### src/rtl/sd_dat_block_rx_if.sv
// Signal bundle between the SD data-block receiver and its controller.
// The controller (master) drives the sample strobe, the arm request and
// the DAT lines. The receiver (slave) returns the byte stream and the
// block status.
interface sd_dat_block_rx_if;
    logic       sample;
    logic       arm;
    logic [3:0] sd_datIn;
    logic       busy;
    logic [7:0] data;
    logic       data_valid;
    logic       done;
    logic       crc_ok;
    logic       timeout;

    modport master (
        output sample, arm, sd_datIn,
        input  busy, data, data_valid, done, crc_ok, timeout
    );

    modport slave (
        input  sample, arm, sd_datIn,
        output busy, data, data_valid, done, crc_ok, timeout
    );
endinterface

### src/rtl/sd_dat_block_rx.sv
// Receives one data block on the 4-bit SD DAT bus.
// DAT is sampled on SD-clock rising-edge strobes, and each pair of nibbles is
// assembled into a byte (high nibble first). Each line's CRC16 and the end bit
// are checked, and the block ends with one done pulse carrying its status.
// A block that never starts ends in a timeout.
module sd_dat_block_rx #(
    parameter int BLOCK_BYTES     = 512,
    parameter int TIMEOUT_STROBES = 65535
) (
    input  logic            clk12mhz,
    input  logic            rst_n,
    sd_dat_block_rx_if.slave bus
);

    localparam int NIBBLES = 2 * BLOCK_BYTES;
    localparam int NW      = $clog2(NIBBLES);
    localparam int TW      = $clog2(TIMEOUT_STROBES + 1);

    localparam logic [NW-1:0] NIB_LAST = NW'(NIBBLES - 1);
    localparam logic [TW-1:0] TMO_LAST = TW'(TIMEOUT_STROBES - 1);

    localparam logic [2:0] S_IDLE  = 3'd0;
    localparam logic [2:0] S_WAIT  = 3'd1;
    localparam logic [2:0] S_DATA  = 3'd2;
    localparam logic [2:0] S_CRC   = 3'd3;
    localparam logic [2:0] S_END   = 3'd4;

    logic [2:0]    state;
    logic          busy_r;
    logic          done_r;
    logic          crc_ok_r;
    logic          timeout_r;
    logic          err;
    logic [TW-1:0] tmo_cnt;
    logic [NW-1:0] nib_cnt;
    logic [3:0]    bit_cnt;
    logic [15:0]   crc_q [4];
    logic [3:0]    hi_nib;
    logic [7:0]    data_p0;
    logic          vld_p0;
    logic          arm_ok;
    logic          data_stb;
    logic          crc_mismatch;

    // One serial step of CRC16-CCITT (x^16 + x^12 + x^5 + 1), MSB first.
    function automatic logic [15:0] crc16_step(input logic [15:0] c, input logic b);
        logic fb;
        fb = c[15] ^ b;
        return {c[14:0], 1'b0} ^ (fb ? 16'h1021 : 16'h0000);
    endfunction

    // Decode the events that several blocks react to.
    // An arm arriving in the done cycle is dropped, so the caller must
    // re-issue it after done.
    always_comb begin
        arm_ok       = (state == S_IDLE) && bus.arm && !done_r;
        data_stb     = (state == S_DATA) && bus.sample;
        crc_mismatch = 1'b0;
        for (int i = 0; i < 4; i++) begin
            if (bus.sd_datIn[i] != crc_q[i][4'd15 - bit_cnt]) begin
                crc_mismatch = 1'b1;
            end
        end
    end

    // Block sequencer: start-bit search, payload, CRC trailer, end bit.
    always_ff @(posedge clk12mhz) begin
        if (!rst_n) begin
            state     <= S_IDLE;
            busy_r    <= 1'b0;
            done_r    <= 1'b0;
            crc_ok_r  <= 1'b0;
            timeout_r <= 1'b0;
            err       <= 1'b0;
            tmo_cnt   <= '0;
            nib_cnt   <= '0;
            bit_cnt   <= '0;
        end else begin
            done_r <= 1'b0;
            case (state)
                S_IDLE: begin
                    if (arm_ok) begin
                        state     <= S_WAIT;
                        busy_r    <= 1'b1;
                        crc_ok_r  <= 1'b0;
                        timeout_r <= 1'b0;
                        err       <= 1'b0;
                        tmo_cnt   <= '0;
                    end
                end
                S_WAIT: begin
                    if (bus.sample) begin
                        // A start bit on the last allowed strobe still counts.
                        if (bus.sd_datIn == 4'b0000) begin
                            state   <= S_DATA;
                            nib_cnt <= '0;
                        end else if (tmo_cnt == TMO_LAST) begin
                            state     <= S_IDLE;
                            timeout_r <= 1'b1;
                            done_r    <= 1'b1;
                            busy_r    <= 1'b0;
                        end else begin
                            tmo_cnt <= tmo_cnt + TW'(1);
                        end
                    end
                end
                S_DATA: begin
                    if (bus.sample) begin
                        if (nib_cnt == NIB_LAST) begin
                            state   <= S_CRC;
                            bit_cnt <= '0;
                        end else begin
                            nib_cnt <= nib_cnt + NW'(1);
                        end
                    end
                end
                S_CRC: begin
                    if (bus.sample) begin
                        if (crc_mismatch) begin
                            err <= 1'b1;
                        end
                        if (bit_cnt == 4'd15) begin
                            state <= S_END;
                        end else begin
                            bit_cnt <= bit_cnt + 4'd1;
                        end
                    end
                end
                S_END: begin
                    if (bus.sample) begin
                        state    <= S_IDLE;
                        done_r   <= 1'b1;
                        busy_r   <= 1'b0;
                        crc_ok_r <= !(err || (bus.sd_datIn != 4'hF));
                    end
                end
                default: state <= S_IDLE;
            endcase
        end
    end

    // Per-line CRC accumulators: cleared on an accepted arm and fed during payload.
    always_ff @(posedge clk12mhz) begin
        if (!rst_n || arm_ok) begin
            for (int i = 0; i < 4; i++) begin
                crc_q[i] <= '0;
            end
        end else if (data_stb) begin
            for (int i = 0; i < 4; i++) begin
                crc_q[i] <= crc16_step(crc_q[i], bus.sd_datIn[i]);
            end
        end
    end

    // Byte assembly. The high nibble is parked, and the byte is presented with
    // a one-cycle valid after its low nibble.
    always_ff @(posedge clk12mhz) begin
        if (data_stb && !nib_cnt[0]) begin
            hi_nib <= bus.sd_datIn;
        end
    end

    // Byte output register. Reset clears it, and it otherwise holds the last byte.
    always_ff @(posedge clk12mhz) begin
        if (!rst_n) begin
            data_p0 <= '0;
            vld_p0  <= 1'b0;
        end else begin
            vld_p0 <= 1'b0;
            if (data_stb && nib_cnt[0]) begin
                data_p0 <= {hi_nib, bus.sd_datIn};
                vld_p0  <= 1'b1;
            end
        end
    end

    assign bus.busy       = busy_r;
    assign bus.data       = data_p0;
    assign bus.data_valid = vld_p0;
    assign bus.done       = done_r;
    assign bus.crc_ok     = crc_ok_r;
    assign bus.timeout    = timeout_r;

endmodule

### src/flat_wrapper.sv
// flat-port wrapper written by rule: the top's interface ports become plain ports
module sd_dat_block_rx_flat 
#(
    parameter int BLOCK_BYTES     = 512,
    parameter int TIMEOUT_STROBES = 65535
)
  (clk12mhz, rst_n, bus_sample, bus_arm, bus_sd_datIn, bus_busy, bus_data, bus_data_valid, bus_done, bus_crc_ok, bus_timeout);
  sd_dat_block_rx_if bus_i ();
  input  logic clk12mhz;
  input  logic rst_n;
  input wire logic [$bits(bus_i.sample)-1:0] bus_sample;
  input wire logic [$bits(bus_i.arm)-1:0] bus_arm;
  input wire logic [$bits(bus_i.sd_datIn)-1:0] bus_sd_datIn;
  output wire logic [$bits(bus_i.busy)-1:0] bus_busy;
  output wire logic [$bits(bus_i.data)-1:0] bus_data;
  output wire logic [$bits(bus_i.data_valid)-1:0] bus_data_valid;
  output wire logic [$bits(bus_i.done)-1:0] bus_done;
  output wire logic [$bits(bus_i.crc_ok)-1:0] bus_crc_ok;
  output wire logic [$bits(bus_i.timeout)-1:0] bus_timeout;
  assign bus_i.sample = bus_sample;
  assign bus_i.arm = bus_arm;
  assign bus_i.sd_datIn = bus_sd_datIn;
  assign bus_busy = bus_i.busy;
  assign bus_data = bus_i.data;
  assign bus_data_valid = bus_i.data_valid;
  assign bus_done = bus_i.done;
  assign bus_crc_ok = bus_i.crc_ok;
  assign bus_timeout = bus_i.timeout;
  sd_dat_block_rx #(.BLOCK_BYTES(BLOCK_BYTES), .TIMEOUT_STROBES(TIMEOUT_STROBES)) u_core (.clk12mhz(clk12mhz), .rst_n(rst_n), .bus(bus_i));
endmodule
### config.mk
export PLATFORM = asap7
export DESIGN_NAME = sd_dat_block_rx_flat
export DESIGN_NICKNAME = d
export VERILOG_FILES = /design/src/rtl/sd_dat_block_rx_if.sv /design/src/rtl/sd_dat_block_rx.sv /design/src/flat_wrapper.sv
export SDC_FILE = /design/constraint.sdc
export NUM_CORES = 1
export LEC_CHECK = 0
export ABC_AREA = 0
export BUFFER_PORTS_ARGS = -buffer_cell BUFx2_ASAP7_75t_R
export CAP_MARGIN = 5
export CELL_PAD_IN_SITES_DETAIL_PLACEMENT = 0
export CELL_PAD_IN_SITES_GLOBAL_PLACEMENT = 2
export CORE_ASPECT_RATIO = 0.6
export CORE_MARGIN = 1
export CORE_UTILIZATION = 43
export CORNER = TC
export CTS_BUF_LIST = BUFx16f_ASAP7_75t_R
export CTS_CLUSTER_SIZE = 20
export DETAILED_ROUTE_END_ITERATION = 6
export MAX_ROUTING_LAYER = M5
export PLACE_DENSITY_LB_ADDON = 0.1
export SETUP_SLACK_MARGIN = 50.0
export SLEW_MARGIN = 20
export SYNTH_ARGS = -nofsm -noshare
export SYNTH_HDL_FRONTEND = slang
export SYNTH_SLANG_ARGS = --single-unit
### constraint.sdc
# times in ps, capacitances in fF
create_clock -name clk12mhz -period 440 [get_ports clk12mhz]
set_clock_uncertainty 10 [all_clocks]
set_input_delay 22 -clock clk12mhz [delete_from_list [all_inputs] [get_ports clk12mhz]]
set_output_delay 22 -clock clk12mhz [all_outputs]
set_load 3 [all_outputs]
* Yosys cells after proc, flatten, opt, wreduce, memory -nomap -nowiden
Memory sizes are Yosys's and may differ from the RTL's.
Cells that the tools add are included.
** Cells by class
- $add $sub $neg :: 4
- Order comparisons :: 1
- Eq/ne operators :: 27
- Multiplexer cells :: 72
- Bitwise logic cells :: 12
- Reduce and logical (&&, ||, !) cells :: 27
** Operators with widths (count)
- two-way mux 16 bit :: 8
- bitwise XOR 16 bit :: 4
- two-way mux 13 bit :: 4
- two-way mux 10 bit :: 4
- case mux 16 bit (2 select lines) :: 1
- two-way mux 1 bit :: 30
- two-way mux 3 bit :: 9
- case mux 10 bit (2 select lines) :: 1
- AND reduction 5 bit :: 4
- != test 2 bit, second input constant :: 9
- adder 16 x 1 -> 16 bit, second input constant :: 1
- binary-select mux 1 bit (select 4 bit) :: 4
- equality test 16 bit, second input constant :: 1
- two-way mux 4 bit :: 4
- case mux 3 bit (5 select lines) :: 1
- adder 10 x 1 -> 10 bit, second input constant :: 1
- equality test 10 bit, second input constant :: 1
- != test 2 x 1 -> 1 bit, second input constant :: 5
- nonzero test 2 bit :: 5
- case mux 1 bit (2 select lines) :: 4
- case mux 4 bit (2 select lines) :: 1
- AND reduction 8 bit :: 1
- equality test 3 x 2 -> 1 bit, second input constant :: 2
- AND reduction 6 bit :: 1
- other kinds (20) :: 37
** Word-level totals
- Flip-flop bits (word level) :: 51
- Memory bits (writable) :: 64
- Bits of input ports :: 8
- Output and inout port bits :: 13
- Logic and storage cells :: 156
- Memories kept :: 1
** Memory list
- u_core.crc_q :: words 4, bits a word 16, read ports 4, clocked after memory_dff 0, write ports 4, RTL line sd_dat_block_rx.sv:37 : logic [15:0] crc_q [4];

* Depth between registers and ports, before layout
Gate-level depths: netlist (run 1).
- Word-level depth :: 11
- Depth in mapped cells :: 9
- Gate-level depth less buffers :: 7

* Least setup slack after synthesis (run 1)
No wires, ideal clock.
- Path kind :: register -> register
- Start :: register u_core.state[1]
- End :: register u_core.tmo_cnt[10]
- Library setup time :: 17.3 ps
- Arrival time :: 326.1 ps
- Data required time :: 412.7 ps
- Path slack :: 86.6 ps
- Stages on the path, launching flop included :: 8
- Buffers on the path :: 0
- Clock period less this slack :: 353.4 ps
- Cells stage by stage :: DFFHQNx1 > NAND2x2 > NOR3x1 > OR3x1 > OR4x1 > OR4x1 > XOR2x2 > AND2x2
** Between the ends
- Cells in the longest elaborated chain, start to end :: 5
- Elaborated cells between the ends (all ways) :: 11
- Classes of those cells :: 5 x eq/ne; 1 x mux; 5 x reduce/logical
** RTL lines
- from (decl) :: RTL line sd_dat_block_rx.sv:28 : logic [2:0] state;
- from (signal assigned) :: RTL line sd_dat_block_rx.sv:69 : state <= S_IDLE;
- from (signal assigned) :: RTL line sd_dat_block_rx.sv:83 : state <= S_WAIT;
- from (signal assigned) :: RTL line sd_dat_block_rx.sv:95 : state <= S_DATA;
- logical NOT 3 bit :: RTL line sd_dat_block_rx.sv:56, sd_dat_block_rx.sv:80
- logical AND 1 bit (2 in a row) :: RTL line sd_dat_block_rx.sv:56 : arm_ok = (state == S_IDLE) && bus.arm && !done_r;
- != test 2 x 1 -> 1 bit (no source line)
- AND reduction 5 bit (no source line)
- to (signal assigned) :: RTL line sd_dat_block_rx.sv:103 : tmo_cnt <= tmo_cnt + TW'(1);
- to (decl) :: RTL line sd_dat_block_rx.sv:34 : logic [TW-1:0] tmo_cnt;
Parallel ways exist; a longest one is shown, timed or not.
A chain may end at the register's enable or synchronous reset.

==> results.py, run 1 <==
metrics = {
    "run_status": {
        "status": "completed",
    },
    "timing": {
        "post-route-period-util_pct": 95.3,
        "rsz0062_at_grt": "no",
        "worst_slew_pin_slew_ps": 313,
        "max_freq_mhz": 2380,
        "fin_setup_tns_ps": 0,
        "drv_slew": 0,
        "hold_viol": 0,
        "finalSetupViolations": 0,
        "period_minus_slack_ps": 419,
        "relSlewSlack_pct": 2.24,
        "fin_hold_ws_ps": 6.61,
    },
    "yosys": {
        "syn_area_um2": 83.2,
        "synth_flop_cell": "DFFHQNx1",
        "synth_seq_area_share_pct": 40.3,
        "synth_nets": 614,
        "ys_async_sr_fraction_pct": 0,
        "ys_warn_count": 1,
        "ys_seq_elements": 115,
        "synthCells": 606,
        "ys_types": 39,
        "syn_area_per_cell_um2": 0.137,
    },
    "global_route": {
        "grt_overflow": 0,
        "grt_pass1_vias": 5073,
        "m4_usage_pct": 2.14,
        "busiest_layer": "M2",
        "grt_usage_pct": 10.3,
        "gr-usage-m2_pct": 22.2,
        "grt_util_m3_pct": 12.4,
        "grt_max_degree": 65,
        "grt_first_pass_wirelength_mm": 2.59,
    },
    "floorplan": {
        "ios": 21,
        "dieHeight_um": 12.8,
        "core_area_um2": 189,
        "num_rows": 39,
        "dieArea_um2": 255,
        "start_util_pct": 44.1,
        "die_w_um": 20.0,
    },
    "placement": {
        "gp_congestion": 0.584,
        "hpwl_mm": 1.07,
        "port_buffers": 20,
    },
    "drt": {
        "antenna_left": 0,
        "vias": 5596,
        "drc": 0,
        "drt_iter0_drc": 162,
        "viasPerCell": 7.79,
        "drtPass1Iterations": 4,
        "wl_m4_um": 78,
        "wirelength_mm": 1.59,
        "wl_per_cell_um": 2.21,
        "wl_m2_um": 835,
        "m3WireLength_um": 649,
    },
    "worst_setup_path": {
        "cp_max_fo": 64,
        "end_kind": "flop",
        "critPathKind": "flop to flop",
        "rrSetupSlack_ps": 21,
        "arrival_ps": 445,
        "required_ps": 465,
        "worst_setup_path_start_kind": "flop",
    },
    "cells_and_area": {
        "areaGrowthSynthToFinish_pct": 10.6,
        "fill_cells": 927,
        "diodes": 0,
        "final_util_pct": 48.8,
        "drive_gt1_share_pct": 28.1,
        "nets": 636,
    },
    "clocking": {
        "cts_buffers": 17,
        "cts_tree": "done",
        "cts-root-buf": "BUFx16f",
        "clk_pin_slew_ps": 11,
        "clkLatencyLatePin_ps": 59,
        "htree_levels": 4,
        "cts_num_sinks": 115,
        "cts_buffer_depth": 2,
    },
    "power_and_ir_drop": {
        "vdd_drop_max_v": 0.00398,
        "finalPower_mw": 0.980,
        "p_per_area_nw_per_um2": 10600,
        "total_leakage_power_nw": 85.5,
    },
    "worst_hold_path": {
        "min_path_type": "input port to flop",
    },
    "job": {
        "drv_cap": 0,
    },
}
[routing by layer]
metal	part of all wire, %	vias to the layer above
M7	0	-
M6	0	0
M5	1.5	0
M4	4.9	23
M3	41	195
M2	53	3152
M1	-	2226
[stage by stage]
| stage | cell area [µm²] | cells | setup slack (ps) |
|---|---|---|---|
| 2_1_floorplan | 83.2 | 606 | 86.6 |
| 3_3_place_gp | 85.3 | 681 | 58.3 |
| 3_5_place_dp | 85.3 | 681 | 52.9 |
| 4_1_cts | 92.0 | 718 | 54.7 |
| 5_1_grt | 92.1 | 718 | 51.5 |
| 6_report | 92.1 | 718 | 20.6 |
[critical path, cell delays in order (launching register included)]
cell,delay [ps]
DFFHQNx2,77
BUFx3,32
AND3x1,46
AND2x2,55
NAND2x1,16
BUFx8,37
OAI22x1,41
[cell usage in the layout, fill, tap and decap left out, types with 8 or more instances in the layout]
cell type	n
DFFHQNx1	113
OAI22x1	65
INVx1	64
AND3x1	38
AO21x1	34
NAND2x1	33
AND2x2	29
BUFx2	26
OR3x1	25
OA21x2	25
OR4x1	19
BUFx16f	17
BUFx3	15
XOR2x2	13
NOR2x1	13
AND5x1	12
OA211x2	12
INVx2	9
OR2x2	8
AND4x1	8
[path summary, 6_finish.rpt]
kind | start | endpoint | depth (start not counted)
worst max-delay path | u_core.state[0]$_SDFFE_PN0P_ | u_core.crc_q[3][6]$_SDFFCE_PN0P_ | 6
worst min-delay path | rst_n | u_core.bus.busy$_SDFFE_PN0P_ | 4
worst max register to register | u_core.state[0]$_SDFFE_PN0P_ | u_core.crc_q[3][6]$_SDFFCE_PN0P_ | 6
worst min register to register | u_core.err$_SDFFE_PN0P_ | u_core.err$_SDFFE_PN0P_ | 1
[registers in the layout, indices dropped and copies added (netlist names)]
register               count
u_core.err                 1
u_core.state               3
u_core.crc_q              64
u_core.tmo_cnt            16
u_core.bus.busy            1
u_core.nib_cnt            10
u_core.bus.done            1
u_core.bus.data            8
u_core.bus.crc_ok          1
u_core.hi_nib              4
u_core.bus.timeout         1
u_core.bus.data_valid      1
u_core.bit_cnt             4
[cells in the mapped netlist, types with 8 or more instances]
cell type | n | area share, %
AO21x1 | 35 | 3.7
NAND2x1 | 33 | 3.5
DFFHQNx1 | 115 | 40
OA211x2 | 12 | 1.7
OR2x2 | 8 | 0.84
AND2x2 | 30 | 3.2
AND4x1 | 8 | 0.98
OA21x2 | 25 | 3.1
AND3x1 | 38 | 4.0
OAI22x1 | 65 | 11
INVx1 | 59 | 3.1
AND5x1 | 12 | 1.7
BUFx2 | 34 | 3.0
XOR2x2 | 13 | 2.5
NOR2x1 | 13 | 1.4
OR4x1 | 19 | 2.3
OR3x1 | 25 | 2.6
[cell type report]
cell class	instances	area [µm²]	share of cell area, %
inverter	59	2.58	2.80
clock inverter	14	0.744	0.808
clock buffer	17	5.45	5.92
multi-input combinational	391	43.8	47.6
tap	78	2.27	2.47
timing repair buffer	44	3.67	3.99
sequential	115	33.6	36.5
[timing repair]
action,4_1_cts,5_1_grt
gates resized for setup,0,4
endpoints found under the hold margin,8,0
setup buffers,0,0
hold buffers,6,0
setup endpoints to repair,0,30
[where the power goes]
group | internal (mW) | switching [mW]
Clock | 0.269 | 0.145
Sequential | 0.342 | 0.0145
Combinational | 0.0783 | 0.132
[cell families after synthesis]
group | Yosys count | share of synthesized area [%]
xor gates and xnor gates | 18 | 3.47
and+or+nand+nor | 205 | 23.5
AOI/OAI and AO/OA | 168 | 25.6
DFF | 115 | 40.3
buffers and inverters | 100 | 7.20
(Power assumes the default switching activity.)
==> inputs of run 2 (changes only) <==
- SETUP_SLACK_MARGIN: 50.0 -> 10.0
==> run 2 against run 1 <==
- the flow now finishes with violations (slew limit)
- highest routed layer unchanged
- sequential power hardly changed
- sequential share of layout area hardly changed
- critical path depth stayed put
- clock-buffer cell count stayed put
- final area is 0.13% lower
- register-to-register slack worse by 4 ps
- cell count stayed put
- critical endpoint is now u_core.crc_q[0][3]$_SDFFCE_PN0P_
- clock power hardly changed
- total power is 0.21% lower
- routed wire length is 0.38% lower
- first-iteration DRC count is 17% higher
- global-route usage stayed put
==> results.py, run 2 (same netlist as run 1, synthesis figures left out) <==
metrics = {
    "worst_setup_path": {
        "r2r_cells": 6,
        "critPathKind": "flop to flop",
        "end_kind": "flop",
        "r2r-end": "u_core.crc_q[0][3]$_SDFFCE_PN0P_",
        "required_ps": 465,
        "cp_max_fo": 64,
        "worst_setup_path_start_kind": "flop",
        "arrival_ps": 448,
        "rrSetupSlack_ps": 17,
        "timing.rr.start": "u_core.state[0]$_SDFFE_PN0P_",
    },
    "floorplan": {
        "dieArea_um2": 255,
        "die_w_um": 20.0,
        "num_rows": 39,
        "core_area_um2": 189,
        "start_util_pct": 44.1,
        "dieHeight_um": 12.8,
        "ios": 21,
    },
    "timing": {
        "finalSetupViolations": 0,
        "relSlewSlack_pct": -3.51,
        "worst_slew_pin_slew_ps": 331,
        "max_freq_mhz": 2360,
        "post-route-period-util_pct": 96.2,
        "rsz0062_at_grt": "no",
        "fin_setup_tns_ps": 0,
        "setup_slack_ps": 16.7,
        "hold_viol": 0,
        "period_minus_slack_ps": 423,
        "drv_slew": 15,
    },
    "drt": {
        "wirelength_mm": 1.58,
        "drc": 0,
        "drt_iter0_drc": 190,
        "wl_per_cell_um": 2.20,
        "vias": 5556,
        "drtPass1Iterations": 4,
        "viasPerCell": 7.74,
        "antenna_left": 0,
    },
    "global_route": {
        "grt_pass1_vias": 5073,
        "grt_usage_pct": 10.3,
        "grt_max_degree": 65,
        "grt_overflow": 0,
        "grt_first_pass_wirelength_mm": 2.59,
    },
    "power_and_ir_drop": {
        "p_per_area_nw_per_um2": 10600,
        "vdd_drop_max_v": 0.00398,
        "total_leakage_power_nw": 85.3,
    },
    "worst_hold_path": {
        "hold_depth": 4,
        "min_path_type": "input port to flop",
        "min_to": "u_core.bus.busy$_SDFFE_PN0P_",
        "holdCritStartpoint": "bus_arm",
    },
    "cells_and_area": {
        "fill_cells": 931,
        "nets": 636,
        "largest_reg_flops": 64,
        "diodes": 0,
        "regMostFlops": "u_core.crc_q",
        "layout_commonest_cell": "DFFHQNx1",
        "drive_gt1_share_pct": 27.8,
        "areaGrowthSynthToFinish_pct": 10.5,
        "final_area_um2": 92.0,
        "top_regs": "u_core.crc_q: 64 flops, u_core.tmo_cnt: 16 flops, u_core.nib_cnt: 10 flops",
        "layout_common_cells": "DFFHQNx1, OAI22x1, INVx1",
        "stdcell_count": 718,
    },
    "placement": {
        "port_buffers": 20,
        "dp_cells": 681,
        "post_dp_cell_area_um2": 85.3,
        "hpwl_mm": 1.07,
        "place_ws_ps": 52.9,
        "gp_congestion": 0.584,
    },
    "clocking": {
        "cts-root-buf": "BUFx16f",
        "cts_num_sinks": 115,
        "cts_buffers": 17,
        "cts_buffer_depth": 2,
        "htree_levels": 4,
        "cts_setup_buffers": 0,
        "clkLatencyLatePin_ps": 59,
        "cts_tree": "done",
        "clk_pin_slew_ps": 11,
    },
    "run_status": {
        "status": "finished, violations left",
        "violations": "slew limit",
    },
    "job": {
        "drv_cap": 0,
    },
}
[run 2: cell count changes in the layout (fill, tap and decap cells not counted)]
cell      change
AND2x2        +1
AND2x4        -1
BUFx6f        +1
BUFx8         -1
DFFHQNx1      +2
DFFHQNx2      -2
[run 2: timing repair]
| action | 4_1_cts | 5_1_grt |
|---|---|---|
| resized for setup | 0 | 0 |
| hold buffers | 6 | 0 |
| endpoints found under the hold margin | 8 | 0 |
[run 2: layout make-up]
class | instances | area, µm² | area share (%)
Multi-Input combinational cell | 391 | 43.7 | 47.6
Sequential cell | 115 | 33.5 | 36.5
Clock buffer | 17 | 5.45 | 5.93
Timing Repair Buffer | 44 | 3.65 | 3.96
Inverter | 59 | 2.58 | 2.81
Tap cell | 78 | 2.27 | 2.47
Clock inverter | 14 | 0.744 | 0.809
[run 2: how the worst max path moves through the flow]
stage | start | end | slack (ps) | depth (start not counted)
after CTS | u_core.state[0]$_SDFFE_PN0P_ | u_core.tmo_cnt[10]$_SDFFE_PN0P_ | 55 | 7
final | u_core.state[0]$_SDFFE_PN0P_ | u_core.crc_q[0][3]$_SDFFCE_PN0P_ | 17 | 6
after global routing | u_core.state[0]$_SDFFE_PN0P_ | u_core.crc_q[3][6]$_SDFFCE_PN0P_ | 32 | 6
after floorplan | u_core.state[1]$_SDFFE_PN0P_ | u_core.tmo_cnt[10]$_SDFFE_PN0P_ | 87 | 7
after detailed placement | u_core.state[0]$_SDFFE_PN0P_ | u_core.tmo_cnt[10]$_SDFFE_PN0P_ | 53 | 7
after global placement | u_core.state[0]$_SDFFE_PN0P_ | u_core.tmo_cnt[10]$_SDFFE_PN0P_ | 58 | 7
[run 2: worst max-delay path: stages (launching register included)]
cell and delay (ps):
DFFHQNx1 82, BUFx3 39, AND2x2 32, AO21x1 31, AO21x2 29, BUFx6f 31, OAI22x1 47
[run 2: per-layer routing]
layer  wire length (µm)  track usage [%]  part of all wire, %
M2                  837             22.2                   53
M3                  641             12.4                   41
M4                   78             2.14                  4.9
M5                   23             2.18                  1.5
M6                    0                -                    0
M7                    0                -                    0
[run 2: through the flow]
step | utilization, % | hold WS [ps] | power, mW
final | 48.7 | 6.01 | 0.978
after global routing | 48.7 | 6.66 | 1.01
after CTS | 48.7 | 3.78 | 0.984
after detailed placement | 45.2 | 41.8 | 0.572
after global placement | 45.2 | 41.8 | 0.571
after floorplan | - | 22.8 | 0.558
[run 2: report_power, final]
group,switching [mW],internal (mW)
sequential,0.0144,0.341
combinational,0.132,0.0775
clock,0.144,0.269
==> inputs of run 3 (changes only) <==
==> constraint.sdc (replaced) <==
# times in ps, capacitances in fF
create_clock -name clk12mhz -period 440 [get_ports clk12mhz]
set_clock_uncertainty 10 [all_clocks]
set_input_delay 88 -clock clk12mhz [delete_from_list [all_inputs] [get_ports clk12mhz]]
set_output_delay 88 -clock clk12mhz [all_outputs]
set_load 3 [all_outputs]
==> run 3 against run 2 <==
- the run now ends clean
- sequential share of layout area is essentially flat
- critical path depth rose by 2
- fmax grew 10%
- clock-buffer cell count unchanged
- routed wire length up 4.5%
- sequential power hardly changed
- largest cell class unchanged
- sequential cell count is the same
- via count grew 0.70%
- die area unchanged
- total power increased by 0.81%
- register-to-register slack better by 39 ps
- clock power about the same
==> results.py, run 3 (same netlist as run 1, synthesis figures left out) <==
metrics = {
    "cells_and_area": {
        "layout_commonest_cell": "DFFHQNx1",
        "nets": 634,
        "largest_reg_flops": 64,
        "final_util_pct": 48.7,
        "regMostFlops": "u_core.crc_q",
        "diodes": 0,
        "drive_gt1_share_pct": 27.6,
        "fill_cells": 945,
        "stdcell_count": 716,
        "areaGrowthSynthToFinish_pct": 10.4,
        "final_area_um2": 91.9,
        "top_regs": "u_core.crc_q: 64 flops, u_core.tmo_cnt: 16 flops, u_core.nib_cnt: 10 flops",
        "multi_input_area_um2": 43.7,
        "layout_common_cells": "DFFHQNx1, OAI22x1, INVx1",
        "seq_area_um2": 33.5,
    },
    "floorplan": {
        "ios": 21,
        "start_util_pct": 44.1,
        "dieHeight_um": 12.8,
        "die_w_um": 20.0,
        "dieArea_um2": 255,
        "num_rows": 39,
        "core_area_um2": 189,
    },
    "drt": {
        "vias": 5595,
        "wl_m2_um": 844,
        "wl_per_cell_um": 2.31,
        "drtPass1Iterations": 4,
        "wirelength_mm": 1.65,
        "m3WireLength_um": 653,
        "antenna_left": 0,
        "drc": 0,
        "drt_iter0_drc": 114,
        "wl_m4_um": 116,
        "viasPerCell": 7.81,
    },
    "global_route": {
        "grt_max_degree": 65,
        "grt_overflow": 0,
        "grt_first_pass_wirelength_mm": 2.60,
        "grt_usage_pct": 10.5,
        "grt_pass1_vias": 5009,
    },
    "power_and_ir_drop": {
        "total_leakage_power_nw": 85.2,
        "power_frac_seq_pct": 36.0,
        "vdd_drop_max_v": 0.00457,
        "clock_power_share_pct": 42.1,
        "finalPower_mw": 0.986,
        "p_comb_share_pct": 21.9,
        "swShare_pct": 29.9,
        "p_sw_mw": 0.295,
        "p_per_area_nw_per_um2": 10700,
        "internal_power_mw": 0.691,
    },
    "worst_hold_path": {
        "hold_depth": 1,
        "min_path_type": "flop to flop",
    },
    "clocking": {
        "clkLatencyLatePin_ps": 62,
        "cts_tree": "done",
        "cts_buffers": 17,
        "cts_hold_buf": 0,
        "cts_num_sinks": 115,
        "cts_buffer_depth": 2,
        "cts_setup_buffers": 0,
        "clk_pin_slew_ps": 10,
        "ctsResizeCount": 0,
        "htree_levels": 4,
        "cts-root-buf": "BUFx16f",
    },
    "timing": {
        "post-route-period-util_pct": 87.4,
        "rsz0062_at_grt": "no",
        "hold_viol": 0,
        "setup_slack_ps": 55.6,
        "relSlewSlack_pct": 39.3,
        "worst_slew_pin_slew_ps": 194,
        "period_minus_slack_ps": 384,
        "drv_slew": 0,
        "max_freq_mhz": 2600,
        "fin_hold_ws_ps": 42.7,
        "fin_setup_tns_ps": 0,
        "finalSetupViolations": 0,
    },
    "worst_setup_path": {
        "path_common_cell": "AND5x1",
        "worstSetupStartpoint": "u_core.bit_cnt[0]$_SDFFE_PN0P_",
        "rrSetupSlack_ps": 56,
        "cpPeakStageDelay_ps": 69,
        "timing.rr.start": "u_core.bit_cnt[0]$_SDFFE_PN0P_",
        "cp_max_fo": 17,
        "r2r_cells": 8,
        "arrival_ps": 423,
        "cpMaxStageDelayCell": "INVx1",
        "required_ps": 478,
        "end_kind": "flop",
        "critPathKind": "flop to flop",
        "crit_family": "simple AND/OR/NAND/NOR gates",
        "crit_buf_inv": 2,
        "cp-endpoint": "u_core.err$_SDFFE_PN0P_",
        "worstPathCellList": "BUFx3 -> INVx1 -> OR3x1 -> AND5x1 -> OR4x1 -> AND5x1 -> AND4x1 -> OAI22x1",
        "worst_setup_path_start_kind": "flop",
        "r2r-end": "u_core.err$_SDFFE_PN0P_",
        "path_depth": 8,
    },
    "placement": {
        "dp_cells": 685,
        "post_dp_cell_area_um2": 85.7,
        "hpwl_mm": 1.13,
        "port_buffers": 20,
        "place_ws_ps": 47.2,
        "gp_congestion": 0.579,
    },
    "run_status": {
        "status": "completed",
    },
    "job": {
        "drv_cap": 0,
    },
}
[run 3: cell types whose count changed in the layout (fill, tap and decap cells not counted), sizes merged]
| cell | change |
|---|---|
| BUF | -2 |
[run 3: power groups by stage]
stage | clock network (mW) | logic, mW | registers [mW]
finish | 0.415 | 0.216 | 0.355
global route | 0.431 | 0.227 | 0.356
CTS | 0.419 | 0.217 | 0.355
detailed placement | 0 | 0.216 | 0.362
global placement | 0 | 0.216 | 0.362
floorplan | 0 | 0.199 | 0.359
[run 3: worst min-delay path by stage]
stage,start,end,slack [ps]
6_report,u_core.err$_SDFFE_PN0P_,u_core.err$_SDFFE_PN0P_,43
5_1_grt,u_core.err$_SDFFE_PN0P_,u_core.err$_SDFFE_PN0P_,44
4_1_cts,u_core.err$_SDFFE_PN0P_,u_core.err$_SDFFE_PN0P_,42
3_5_place_dp,u_core.err$_SDFFE_PN0P_,u_core.err$_SDFFE_PN0P_,42
3_3_place_gp,u_core.err$_SDFFE_PN0P_,u_core.err$_SDFFE_PN0P_,42
2_1_floorplan,u_core.err$_SDFFE_PN0P_,u_core.err$_SDFFE_PN0P_,40
[run 3: metal layers]
layer	GRT usage, %	share of wire (%)
M7	-	0
M6	-	0
M5	2.90	2.2
M4	2.49	7.0
M3	12.7	40
M2	21.8	51
[run 3: worst reg2reg max path, stage by stage, from the launching register on]
cell and delay (ps):
DFFHQNx1 60, BUFx3 35, INVx1 70, OR3x1 37, AND5x1 50, OR4x1 24
AND5x1 41, AND4x1 35, OAI22x1 13
[run 3: layout make-up]
| cell class | instances | area share, % |
|---|---|---|
| Multi-Input combinational cell | 391 | 47.6 |
| Sequential cell | 115 | 36.5 |
| Clock buffer | 17 | 5.93 |
| Timing Repair Buffer | 42 | 3.93 |
| Inverter | 59 | 2.81 |
| Tap cell | 78 | 2.47 |
| Clock inverter | 14 | 0.809 |
